File: config.mk
export PLATFORM = ihp-sg13g2
export DESIGN_NAME = kadai09_6_1
export DESIGN_NICKNAME = d
export VERILOG_FILES = /design/src/rtl/kadai09_6_1.sv
export SDC_FILE = /design/constraint.sdc
export NUM_CORES = 1
export LEC_CHECK = 0
export ABC_AREA = 1
export BUFFER_PORTS_ARGS = -buffer_cell sg13g2_buf_2
export CAP_MARGIN = 10
export CORE_AREA = 22 22 85 88
export DETAILED_ROUTE_END_ITERATION = 10
export DIE_AREA = 0 0 107 110
export SYNTH_ARGS = -nofsm -noshare
export SYNTH_HDL_FRONTEND = slang
export SYNTH_SLANG_ARGS = --single-unit
File: constraint.sdc
create_clock -name clk -period 0.8 [get_ports clk]
set_input_delay 0.16 -clock clk [delete_from_list [all_inputs] [get_ports clk]]
set_output_delay 0.16 -clock clk [all_outputs]
set_load 0.005 [all_outputs]
File: src/rtl/kadai09_6_1.sv
// kadai09_6_1 -- unsigned array multiplier with a registered product, z = a * b.
//
// The core is built from AND-gate partial products that are summed row by row.
// Each row is a ripple chain that starts with a half adder and continues with
// full adders. The core uses no '*' operator.
//
// Optional macro KADAI09_6_1_PIPE_EN adds a register stage after the first adder
// row. This makes latency 2 cycles. Throughput stays one pair per cycle.
// Without the macro the product appears one cycle after the operands.

// Half adder: first column of every adder row.
module kadai09_6_1_ha (
    input  logic x,
    input  logic y,
    output logic s,
    output logic co
);
    assign s  = x ^ y;
    assign co = x & y;
endmodule

// Full adder: remaining columns of every adder row.
module kadai09_6_1_fa (
    input  logic x,
    input  logic y,
    input  logic ci,
    output logic s,
    output logic co
);
    assign s  = x ^ y ^ ci;
    assign co = (x & y) | (ci & (x ^ y));
endmodule

// One adder row: adds a WIDTH-bit partial product to the WIDTH accumulator bits
// aligned with it. The carry ripples column to column. The carry out becomes the
// next accumulator bit above this row.
module kadai09_6_1_row #(
    parameter int WIDTH = 2
) (
    input  logic [WIDTH-1:0] acc,
    input  logic [WIDTH-1:0] pp,
    output logic [WIDTH-1:0] sum,
    output logic             cout
);
    // Each column has its own scalar carry, so the ripple chain is a chain of
    // distinct nets rather than one vector that feeds back into itself.
    for (genvar j = 0; j < WIDTH; j++) begin : g_col
        logic c;
        if (j == 0) begin : g_ha
            kadai09_6_1_ha u_ha (
                .x  (acc[0]),
                .y  (pp[0]),
                .s  (sum[0]),
                .co (c)
            );
        end else begin : g_fa
            kadai09_6_1_fa u_fa (
                .x  (acc[j]),
                .y  (pp[j]),
                .ci (g_col[j-1].c),
                .s  (sum[j]),
                .co (c)
            );
        end
    end

    assign cout = g_col[WIDTH-1].c;
endmodule

module kadai09_6_1 #(
    parameter int WIDTH = 2
) (
    input  logic                 clk,
    input  logic                 rst,
    input  logic                 in_valid,
    input  logic [WIDTH-1:0]     a,
    input  logic [WIDTH-1:0]     b,
    output logic [2*WIDTH-1:0]   z,
    output logic                 out_valid
);
    localparam int PW = 2 * WIDTH;
    // K is the index of the last row computed in front of the optional stage
    // register. It is row 1, the first adder row. A 1-bit multiplier has no
    // adder row, so K is 0 in that case.
    localparam int K  = (WIDTH > 1) ? 1 : 0;

`ifdef KADAI09_6_1_PIPE_EN
    localparam int STAGES = 2;
`else
    localparam int STAGES = 1;
`endif

    logic [PW-1:0]     acc0;
    logic [PW-1:0]     front_sum;
    logic [PW-1:0]     mid_sum;
    logic [PW-1:0]     final_sum;
    logic [WIDTH-1:0]  mid_a;
    logic [WIDTH-1:0]  mid_b;
    logic [STAGES:1]   vld_q;
    logic [STAGES:0]   vld_pipe;

    // Row 0 is the partial product a & b[0] by itself. It needs no adders.
    assign acc0 = {{WIDTH{1'b0}}, a & {WIDTH{b[0]}}};

    // First adder row. It sits in front of the optional stage register.
    if (K == 1) begin : g_front
        logic [WIDTH-1:0] s;
        logic             co;
        kadai09_6_1_row #(.WIDTH(WIDTH)) u_row (
            .acc  (acc0[1 +: WIDTH]),
            .pp   (a & {WIDTH{b[1]}}),
            .sum  (s),
            .cout (co)
        );
        assign front_sum = ({{(WIDTH-1){1'b0}}, co, s} << 1)
                         | {{(PW-1){1'b0}}, acc0[0]};
    end else begin : g_front_none
        assign front_sum = acc0;
    end

`ifdef KADAI09_6_1_PIPE_EN
    // Stage-1 register. It holds the running sum after row 1, plus the operands
    // that the remaining rows still need. It loads only on a valid pair, so
    // idle-cycle garbage on a/b never enters the array.
    always_ff @(posedge clk) begin
        if (rst) begin
            mid_sum <= '0;
            mid_a   <= '0;
            mid_b   <= '0;
        end else if (in_valid) begin
            mid_sum <= front_sum;
            mid_a   <= a;
            mid_b   <= b;
        end
    end
`else
    assign mid_sum = front_sum;
    assign mid_a   = a;
    assign mid_b   = b;
`endif

    // Remaining adder rows K+1 .. WIDTH-1. Row i adds (a & b[i]) at bit offset
    // i. Bits below i pass through untouched. Bits above i+WIDTH are still zero.
    for (genvar i = K + 1; i < WIDTH; i++) begin : g_row
        localparam logic [PW-1:0] LOW = ~({PW{1'b1}} << i);
        logic [PW-1:0]    prev;
        logic [PW-1:0]    sum;
        logic [WIDTH-1:0] s;
        logic             co;

        if (i == K + 1) begin : g_first
            assign prev = mid_sum;
        end else begin : g_next
            assign prev = g_row[i-1].sum;
        end

        kadai09_6_1_row #(.WIDTH(WIDTH)) u_row (
            .acc  (prev[i +: WIDTH]),
            .pp   (mid_a & {WIDTH{mid_b[i]}}),
            .sum  (s),
            .cout (co)
        );

        assign sum = ({{(WIDTH-1){1'b0}}, co, s} << i) | (prev & LOW);
    end

    if (WIDTH - 1 >= K + 1) begin : g_final_rows
        assign final_sum = g_row[WIDTH-1].sum;
    end else begin : g_final_mid
        assign final_sum = mid_sum;
    end

    // Some operand and row-0 bits are consumed by only some configurations.
    // Reducing them here keeps every configuration free of dangling signals.
    logic unused_bits;
    assign unused_bits = ^{acc0, mid_a, mid_b};

    // Valid shift register. It advances every cycle, and reset clears every stage.
    assign vld_pipe = {vld_q, in_valid};

    always_ff @(posedge clk) begin
        if (rst) vld_q <= '0;
        else     vld_q <= vld_pipe[STAGES-1:0];
    end

    // Output register. It loads a new product when the pair reaching the last
    // stage was valid. Otherwise it holds the previous product.
    always_ff @(posedge clk) begin
        if (rst)                       z <= '0;
        else if (vld_pipe[STAGES-1])   z <= final_sum;
    end

    assign out_valid = vld_pipe[STAGES];

endmodule

==> results.md, run 1 <==
- Area growth from synthesis to layout: 37.1%
- Max Clk Rate: between 1.5 and 2 GHz
- Post-cts hold buffer count: 0
- Drt drc: 0
- Synthesized area per cell: 16.7 um2
- Final WL: a little under 1 mm
- Clock skew: 0 ns
- Number of global-route vias before repair: between 200 and 250
- Critical path type: reg -> out
- Setup WS post-layout: between 0.2 and 0.25 ns
- Pre-CTS setup slack: 0.203 ns
- Global-route wire length before repair: between 1.5 and 2 mm
- Max cap viols: 0
- # Taps: 0
- Crit share post-route: 0.725
- Max-fanout violation count: 0
- Initial antenna violation count: 0
- Unique masters post-synth: 12
- Fin area: between 500 and 600 um2
- Resized cells post-CTS: 0
- Layout cell share with drive strength beyond 1: 0.444
- Max FO, Critical Path: 2
- Fin. max-slew vios: 0
- Remaining antenna violation count: 0
- Required time worst endpoint: about 0.64 ns
- WL/cell: about 22 um
- Worst r2r src: z[3]$_SDFFE_PP0P_
- Placed Cells: 41
- Num CTS Buffers: 3
- Initial drt markers: 4
- Syn Inst Count: 26
- Clock latency on the worst-skew pair: about 0.14 ns
- R2R cell count: 2
- Largest net degree at the start of global routing: 6
- Slew @ Worst Pin: approximately 0.08 ns
- Final non-filler cell total: 45
- Post-DP Area: roughly 560 um2
- Worst Hold Path EP: z[3]$_SDFFE_PP0P_
- Max incr delay on CP: around 0.19 ns
- H-tree Lvls: 1
- P per Cell Area: 903 nW/um2
- PortBufs: 11
- Total negative slack: 0 ns
- Mapped cell area: about 440 um2
- CTS root buffer: buf_2
- Hold WS: roughly 0.16 ns
- RSZ-0062 raised after global routing: false
- Dpl hpwl: 894 um
- Hold Violations, Final: 0
- Register bit total from synthesis: 5
- Initial Util: 0.108
- GRT Overall Usage: 0.0136
- Final Critical Period: ~0.58 ns
- TritonCTS clock tree: done
- I/O pin cnt: 12
- Buf+Inv Stages, Crit Path: 1
- Die Span Y: 110 um
- Setup bufs post-CTS: 0
- Antenna cells: 0
- Worst hold start: rst
- Remaining Overflow, GRT: 0
- Sequential-to-total area share from yosys stat: 0.563
- Die footprint: around 12000 um2
- Worst-path cell chain: buf_2
- Worst rel slew slack: 0.967
- CP endpoint kind: output pin
- Hold path depth: 2
- R2r setup slk: 0.35 ns
- Row cnt: 17
- Pre-Repair DR Iteration Count: 4
- Reg2reg end: z[3]$_SDFFE_PP0P_
- Final Wtd Congestion: around 0.45
- Endpoints failing setup: 0
- Die Wd: between 100 and 150 um
- Vias: ~200
- Via density: 4.47
- Peak VDD IR: 1.22 mV
- Clock Tree Buf Depth: 2
- Pleak: between 0.2 and 0.25 uW
- Commonest non-fill, non-tap cell in the layout: buf_2
- Yosys warning total: 1
- Core Box Area: between 4000 and 5000 um2
- Clk sink count: 5
- Crit path arrival time: between 0.4 and 0.5 ns
- Crit start category: register
- Most frequent cells in the layout: 14 x buf_2, 5 x dfrbpq_1, 5 x tiehi
- Status: complete, no violations
- Final Net Count: between 50 and 60
- Worst-path clk slew: roughly 0.04 ns
- Tightest Hold Check Type: in -> reg
- Crit-path leading delay family: flip-flops
- Max stage delay cell, worst path: dfrbpq_1
==> stage by stage <==
| step | util | total power (uW) |
|---|---|---|
| 3_3_place_gp | 0.140 | 404 |
| 4_1_cts | 0.148 | 544 |
| 3_5_place_dp | 0.140 | 406 |
| 2_1_floorplan | - | 377 |
| 6_report | 0.148 | 539 |
| 5_1_grt | 0.148 | 565 |
==> registers in the layout, indices dropped and copies added (netlist names) <==
name,cells
z,4
out_valid,1
==> cells by family (layout without fill, tap and decap cells) <==
group                  after synthesis  count (layout)  synth area share
AND/OR/NAND/NOR                     10              10             0.200
buffers and inverters                3              18            0.0500
AO/OA/AOI/OAI                        6               6             0.137
flip-flops                           5               5             0.563
XOR/XNOR                             1               1            0.0333
other                                1               5            0.0167
==> how the worst max path moves through the flow <==
stage	start	to	cells after the start
finish	z[3]$_SDFFE_PP0P_	z[3]	1
global route	z[2]$_SDFFE_PP0P_	z[2]	1
CTS	z[2]$_SDFFE_PP0P_	z[2]	1
detailed placement	a[0]	z[0]$_SDFFE_PP0P_	5
global placement	a[0]	z[3]$_SDFFE_PP0P_	5
floorplan	a[0]	z[3]$_SDFFE_PP0P_	4
==> cell type report <==
type                       count  area (um2)
clock buffer                   3        27.2
multi-input combinational     17         161
clock inverter                 1        5.44
timing repair buffer          11        99.8
tie                            5        36.3
inverter                       3        21.8
sequential                     5         245
fill                         320        3440
==> metal layers <==
layer   vias up  track usage  routed length [um]
Metal1      118            -                   -
Metal2       83       0.0413                 675
Metal3        0       0.0159                 299
Metal4        0            0                   0
Metal5        -            0                   0
==> worst register-to-register path: cells and delay by family, from the launching register on <==
family          cells  stage delay (ns)
compound gates      1             0.07
simple gates        1             0.07
flops               1             0.19
==> synthesized netlist by cell type <==
cell / count / area (um2)
o21ai_1: 2 / 18.1
a21oi_2: 1 / 14.5
a21oi_1: 3 / 27.2
xnor2_1: 1 / 14.5
nand2_1: 3 / 21.8
nor2_2: 1 / 10.9
inv_4: 1 / 10.9
nor2_1: 3 / 21.8
inv_1: 2 / 10.9
nand2_2: 3 / 32.7
dfrbpq_1: 5 / 245
tiehi: 1 / 7.26
==> power breakdown <==
part / total, uW / internal (uW) / switching [uW]
sequential: 354 / 351 / 3.41
clock: 138 / 77.2 / 60.8
combinational: 46.9 / 21.4 / 25.5
total: 539 / 449 / 89.7
Power figures use the tool's default switching activity.
==> run 2, diff against run 1 <==
--- a/config.mk
+++ b/config.mk
@@ -5,7 +5,7 @@
 export SDC_FILE = /design/constraint.sdc
 export NUM_CORES = 1
 export LEC_CHECK = 0
-export ABC_AREA = 1
+export ABC_AREA = 0
 export BUFFER_PORTS_ARGS = -buffer_cell sg13g2_buf_2
 export CAP_MARGIN = 10
 export CORE_AREA = 22 22 85 88
==> run 2 against run 1 <==
  * Maximum frequency about the same
  * Combinational power decreased by 6.4%
  * Sequential share of layout area is 1.6 points higher
  * Global-route usage down 0.081 points
  * Die area is the same
  * Utilization down 0.54 points
  * Clock power about the same
  * Final cell count shrank 8.9%
  * Power decreased by 0.68%
  * Clock skew unchanged
  * Synthesized area shrank 5.0%
  * Highest routed layer unchanged
==> results.md, run 2 <==
- Tightest Hold Check Type: in -> reg
- Initial antenna violation count: 0 (unchanged)
- Setup WS post-layout: 0.220 ns (+0.000172 ns)
- Synth area leaders: dfrbpq_1 59%, nand2b_1 6.6%, a21oi_1 4.4%, mux2_1 4.4%, a21oi_2 3.5%
- Via density: 4.71 (+5.4%)
- Max reg flops: 4 (unchanged)
- Max-fanout violation count: 0 (unchanged)
- Total negative slack: 0 ns (unchanged)
- Commonest cells post-synth: 5 x dfrbpq_1, 3 x nand2b_1, 2 x a21oi_1, 2 x nand2_1
- Vias: 193 (-4.0%)
- H-tree Lvls: 1 (unchanged)
- Final Util: 0.142 (-0.00539)
- Final WL: 921 um (-5.4%)
- Post-cts hold buffer count: 0 (unchanged)
- P per Cell Area: 931 nW/um2 (+3.1%)
- Commonest non-fill, non-tap cell in the layout: buf_2
- Crit share post-route: 0.725 (about the same)
- Count leader, synth: dfrbpq_1
- Largest net degree at the start of global routing: 8 (+2)
- Die Span Y: 110 um (unchanged)
- Max incr delay on CP: 0.19 ns (about the same)
- Endpoints failing setup: 0 (unchanged)
- Register bit total from synthesis: 5 (unchanged)
- Buf+Inv Stages, Crit Path: 1 (unchanged)
- Number of global-route vias before repair: 240 (+7.1%)
- CP endpoint kind: output pin
- Max FO, Critical Path: 2 (unchanged)
- Remaining Overflow, GRT: 0 (unchanged)
- Pleak: 0.216 uW (+1.5%)
- Resized cells post-CTS: 0 (unchanged)
- Top cell type's share of synthesized area: 0.592 (+0.0296)
- Predominant post-synthesis flop cell: dfrbpq_1
- GRT Overall Usage: 0.0128 (-0.000809)
- Die Wd: 107 um (unchanged)
- Layout cell share with drive strength beyond 1: 0.366 (-0.0786)
- Max Clk Rate: 1.72 GHz (about the same)
- Die footprint: 11800 um2 (unchanged)
- Clock latency on the worst-skew pair: 0.14 ns (about the same)
- WL/cell: 22.5 um (+3.8%)
- Antenna cells: 0 (unchanged)
- Setup bufs post-CTS: 0 (unchanged)
- Clk sink count: 5 (unchanged)
- Worst rel slew slack: 0.949 (-0.0184)
- Final Wtd Congestion: 0.507 (+12%)
- Sequential-to-total area share from yosys stat: 0.592 (+0.0296)
- Leading area contributor after synthesis: dfrbpq_1
- Drt drc: 0 (unchanged)
- Core Box Area: 4040 um2 (unchanged)
- Remaining antenna violation count: 0 (unchanged)
- Syn Inst Count: 22 (-15%)
- Crit start category: register
- Pre-CTS setup slack: 0.106 ns (-0.0963 ns)
- Global-route wire length before repair: 1.43 mm (-7.9%)
- Mapped cell area: 414 um2 (-5.0%)
- PnR Total Power: 536 uW (-0.68%)
- Critical path type: reg -> out
- Most frequent cells in the layout: 14 x buf_2, 5 x dfrbpq_1, 5 x tiehi, 3 x nand2b_1
- Slew @ Worst Pin: 0.128 ns (+0.0461 ns)
- Worst-path clk slew: 0.04 ns (about the same)
- RSZ-0062 raised after global routing: false
- Clock Tree Buf Depth: 2 (unchanged)
- # Taps: 0 (unchanged)
- Initial drt markers: 3 (-1)
- Fin. max-slew vios: 0 (unchanged)
- Area growth from synthesis to layout: 39.0%
- Reg with most FFs: z
- Max stage delay cell, worst path: dfrbpq_1
- Crit path arrival time: 0.42 ns (about the same)
- TritonCTS clock tree: done
- Unique masters post-synth: 14 (+2)
- Initial Util: 0.102 (-0.00539)
- Clock skew: 0 ns (unchanged)
- PortBufs: 11 (unchanged)
- Hold Violations, Final: 0 (unchanged)
- Synthesized area per cell: 18.8 um2 (+12%)
- I/O pin cnt: 12 (unchanged)
- CTS root buffer: buf_2
- Row cnt: 17 (unchanged)
- Required time worst endpoint: 0.64 ns (about the same)
- Final Critical Period: 0.580 ns (-0.000172 ns)
- Num CTS Buffers: 3 (unchanged)
- Crit-path leading delay family: flip-flops
- Max cap viols: 0 (unchanged)
- Pre-Repair DR Iteration Count: 2 (-2)
- Yosys warning total: 1 (unchanged)
- Final Net Count: 49 (-7.5%)
- Status: complete, no violations
- Peak VDD IR: 6.58 mV (+440%)
- Worst-path cell chain: buf_2
run 2: cell count changes after synthesis, sizes merged, moves of 2 or more:
cell    before  now
nand2        6    2
nor2         4    0
inv          3    1
nand2b       0    3
run 2: cell type report:
class | instances | area (um2)
inverter | 1 | 5.44
clock inverter | 1 | 5.44
multi-input combinational | 15 | 156
fill | 314 | 3470
sequential | 5 | 245
clock buffer | 3 | 27.2
tie | 5 | 36.3
timing repair buffer | 11 | 99.8
run 2: worst paths after layout:
kind	slack [ns]	endpoint	cells after the start	startpoint
min reg2reg	0.31	z[3]$_SDFFE_PP0P_	2	z[3]$_SDFFE_PP0P_
max	0.22	z[0]	1	z[0]$_SDFFE_PP0P_
max reg2reg	0.28	z[2]$_SDFFE_PP0P_	2	z[2]$_SDFFE_PP0P_
min	0.16	z[3]$_SDFFE_PP0P_	2	rst
run 2: logic make-up after synthesis:
group                  after synthesis  synth area share
AO/OA/AOI/OAI                        4             0.101
multiplexers                         1            0.0439
AND/OR/NAND/NOR                      9             0.197
flip-flops                           5             0.592
buffers and inverters                1            0.0132
other                                1            0.0175
XOR/XNOR                             1            0.0351
run 2: per-stage QoR:
stage	area, um2	hold slack [ns]	cells
global placement	543	0.292	37
global route	575	0.150	41
detailed placement	543	0.301	37
floorplan	443	0.210	26
CTS	575	0.154	41
finish	575	0.157	41
run 2: report_power, final:
part | internal, uW | switching [uW]
sequential | 350 | 2.75
clock | 77.2 | 61.9
combinational | 23.6 | 20.4
run 2: layer usage:
metal | wire [um] | up-vias | GRT usage
Metal5 | 0 | - | 0
Metal4 | 0 | 0 | 0
Metal3 | 614 | 0 | 0.0312
Metal2 | 307 | 85 | 0.0180
Metal1 | - | 108 | -
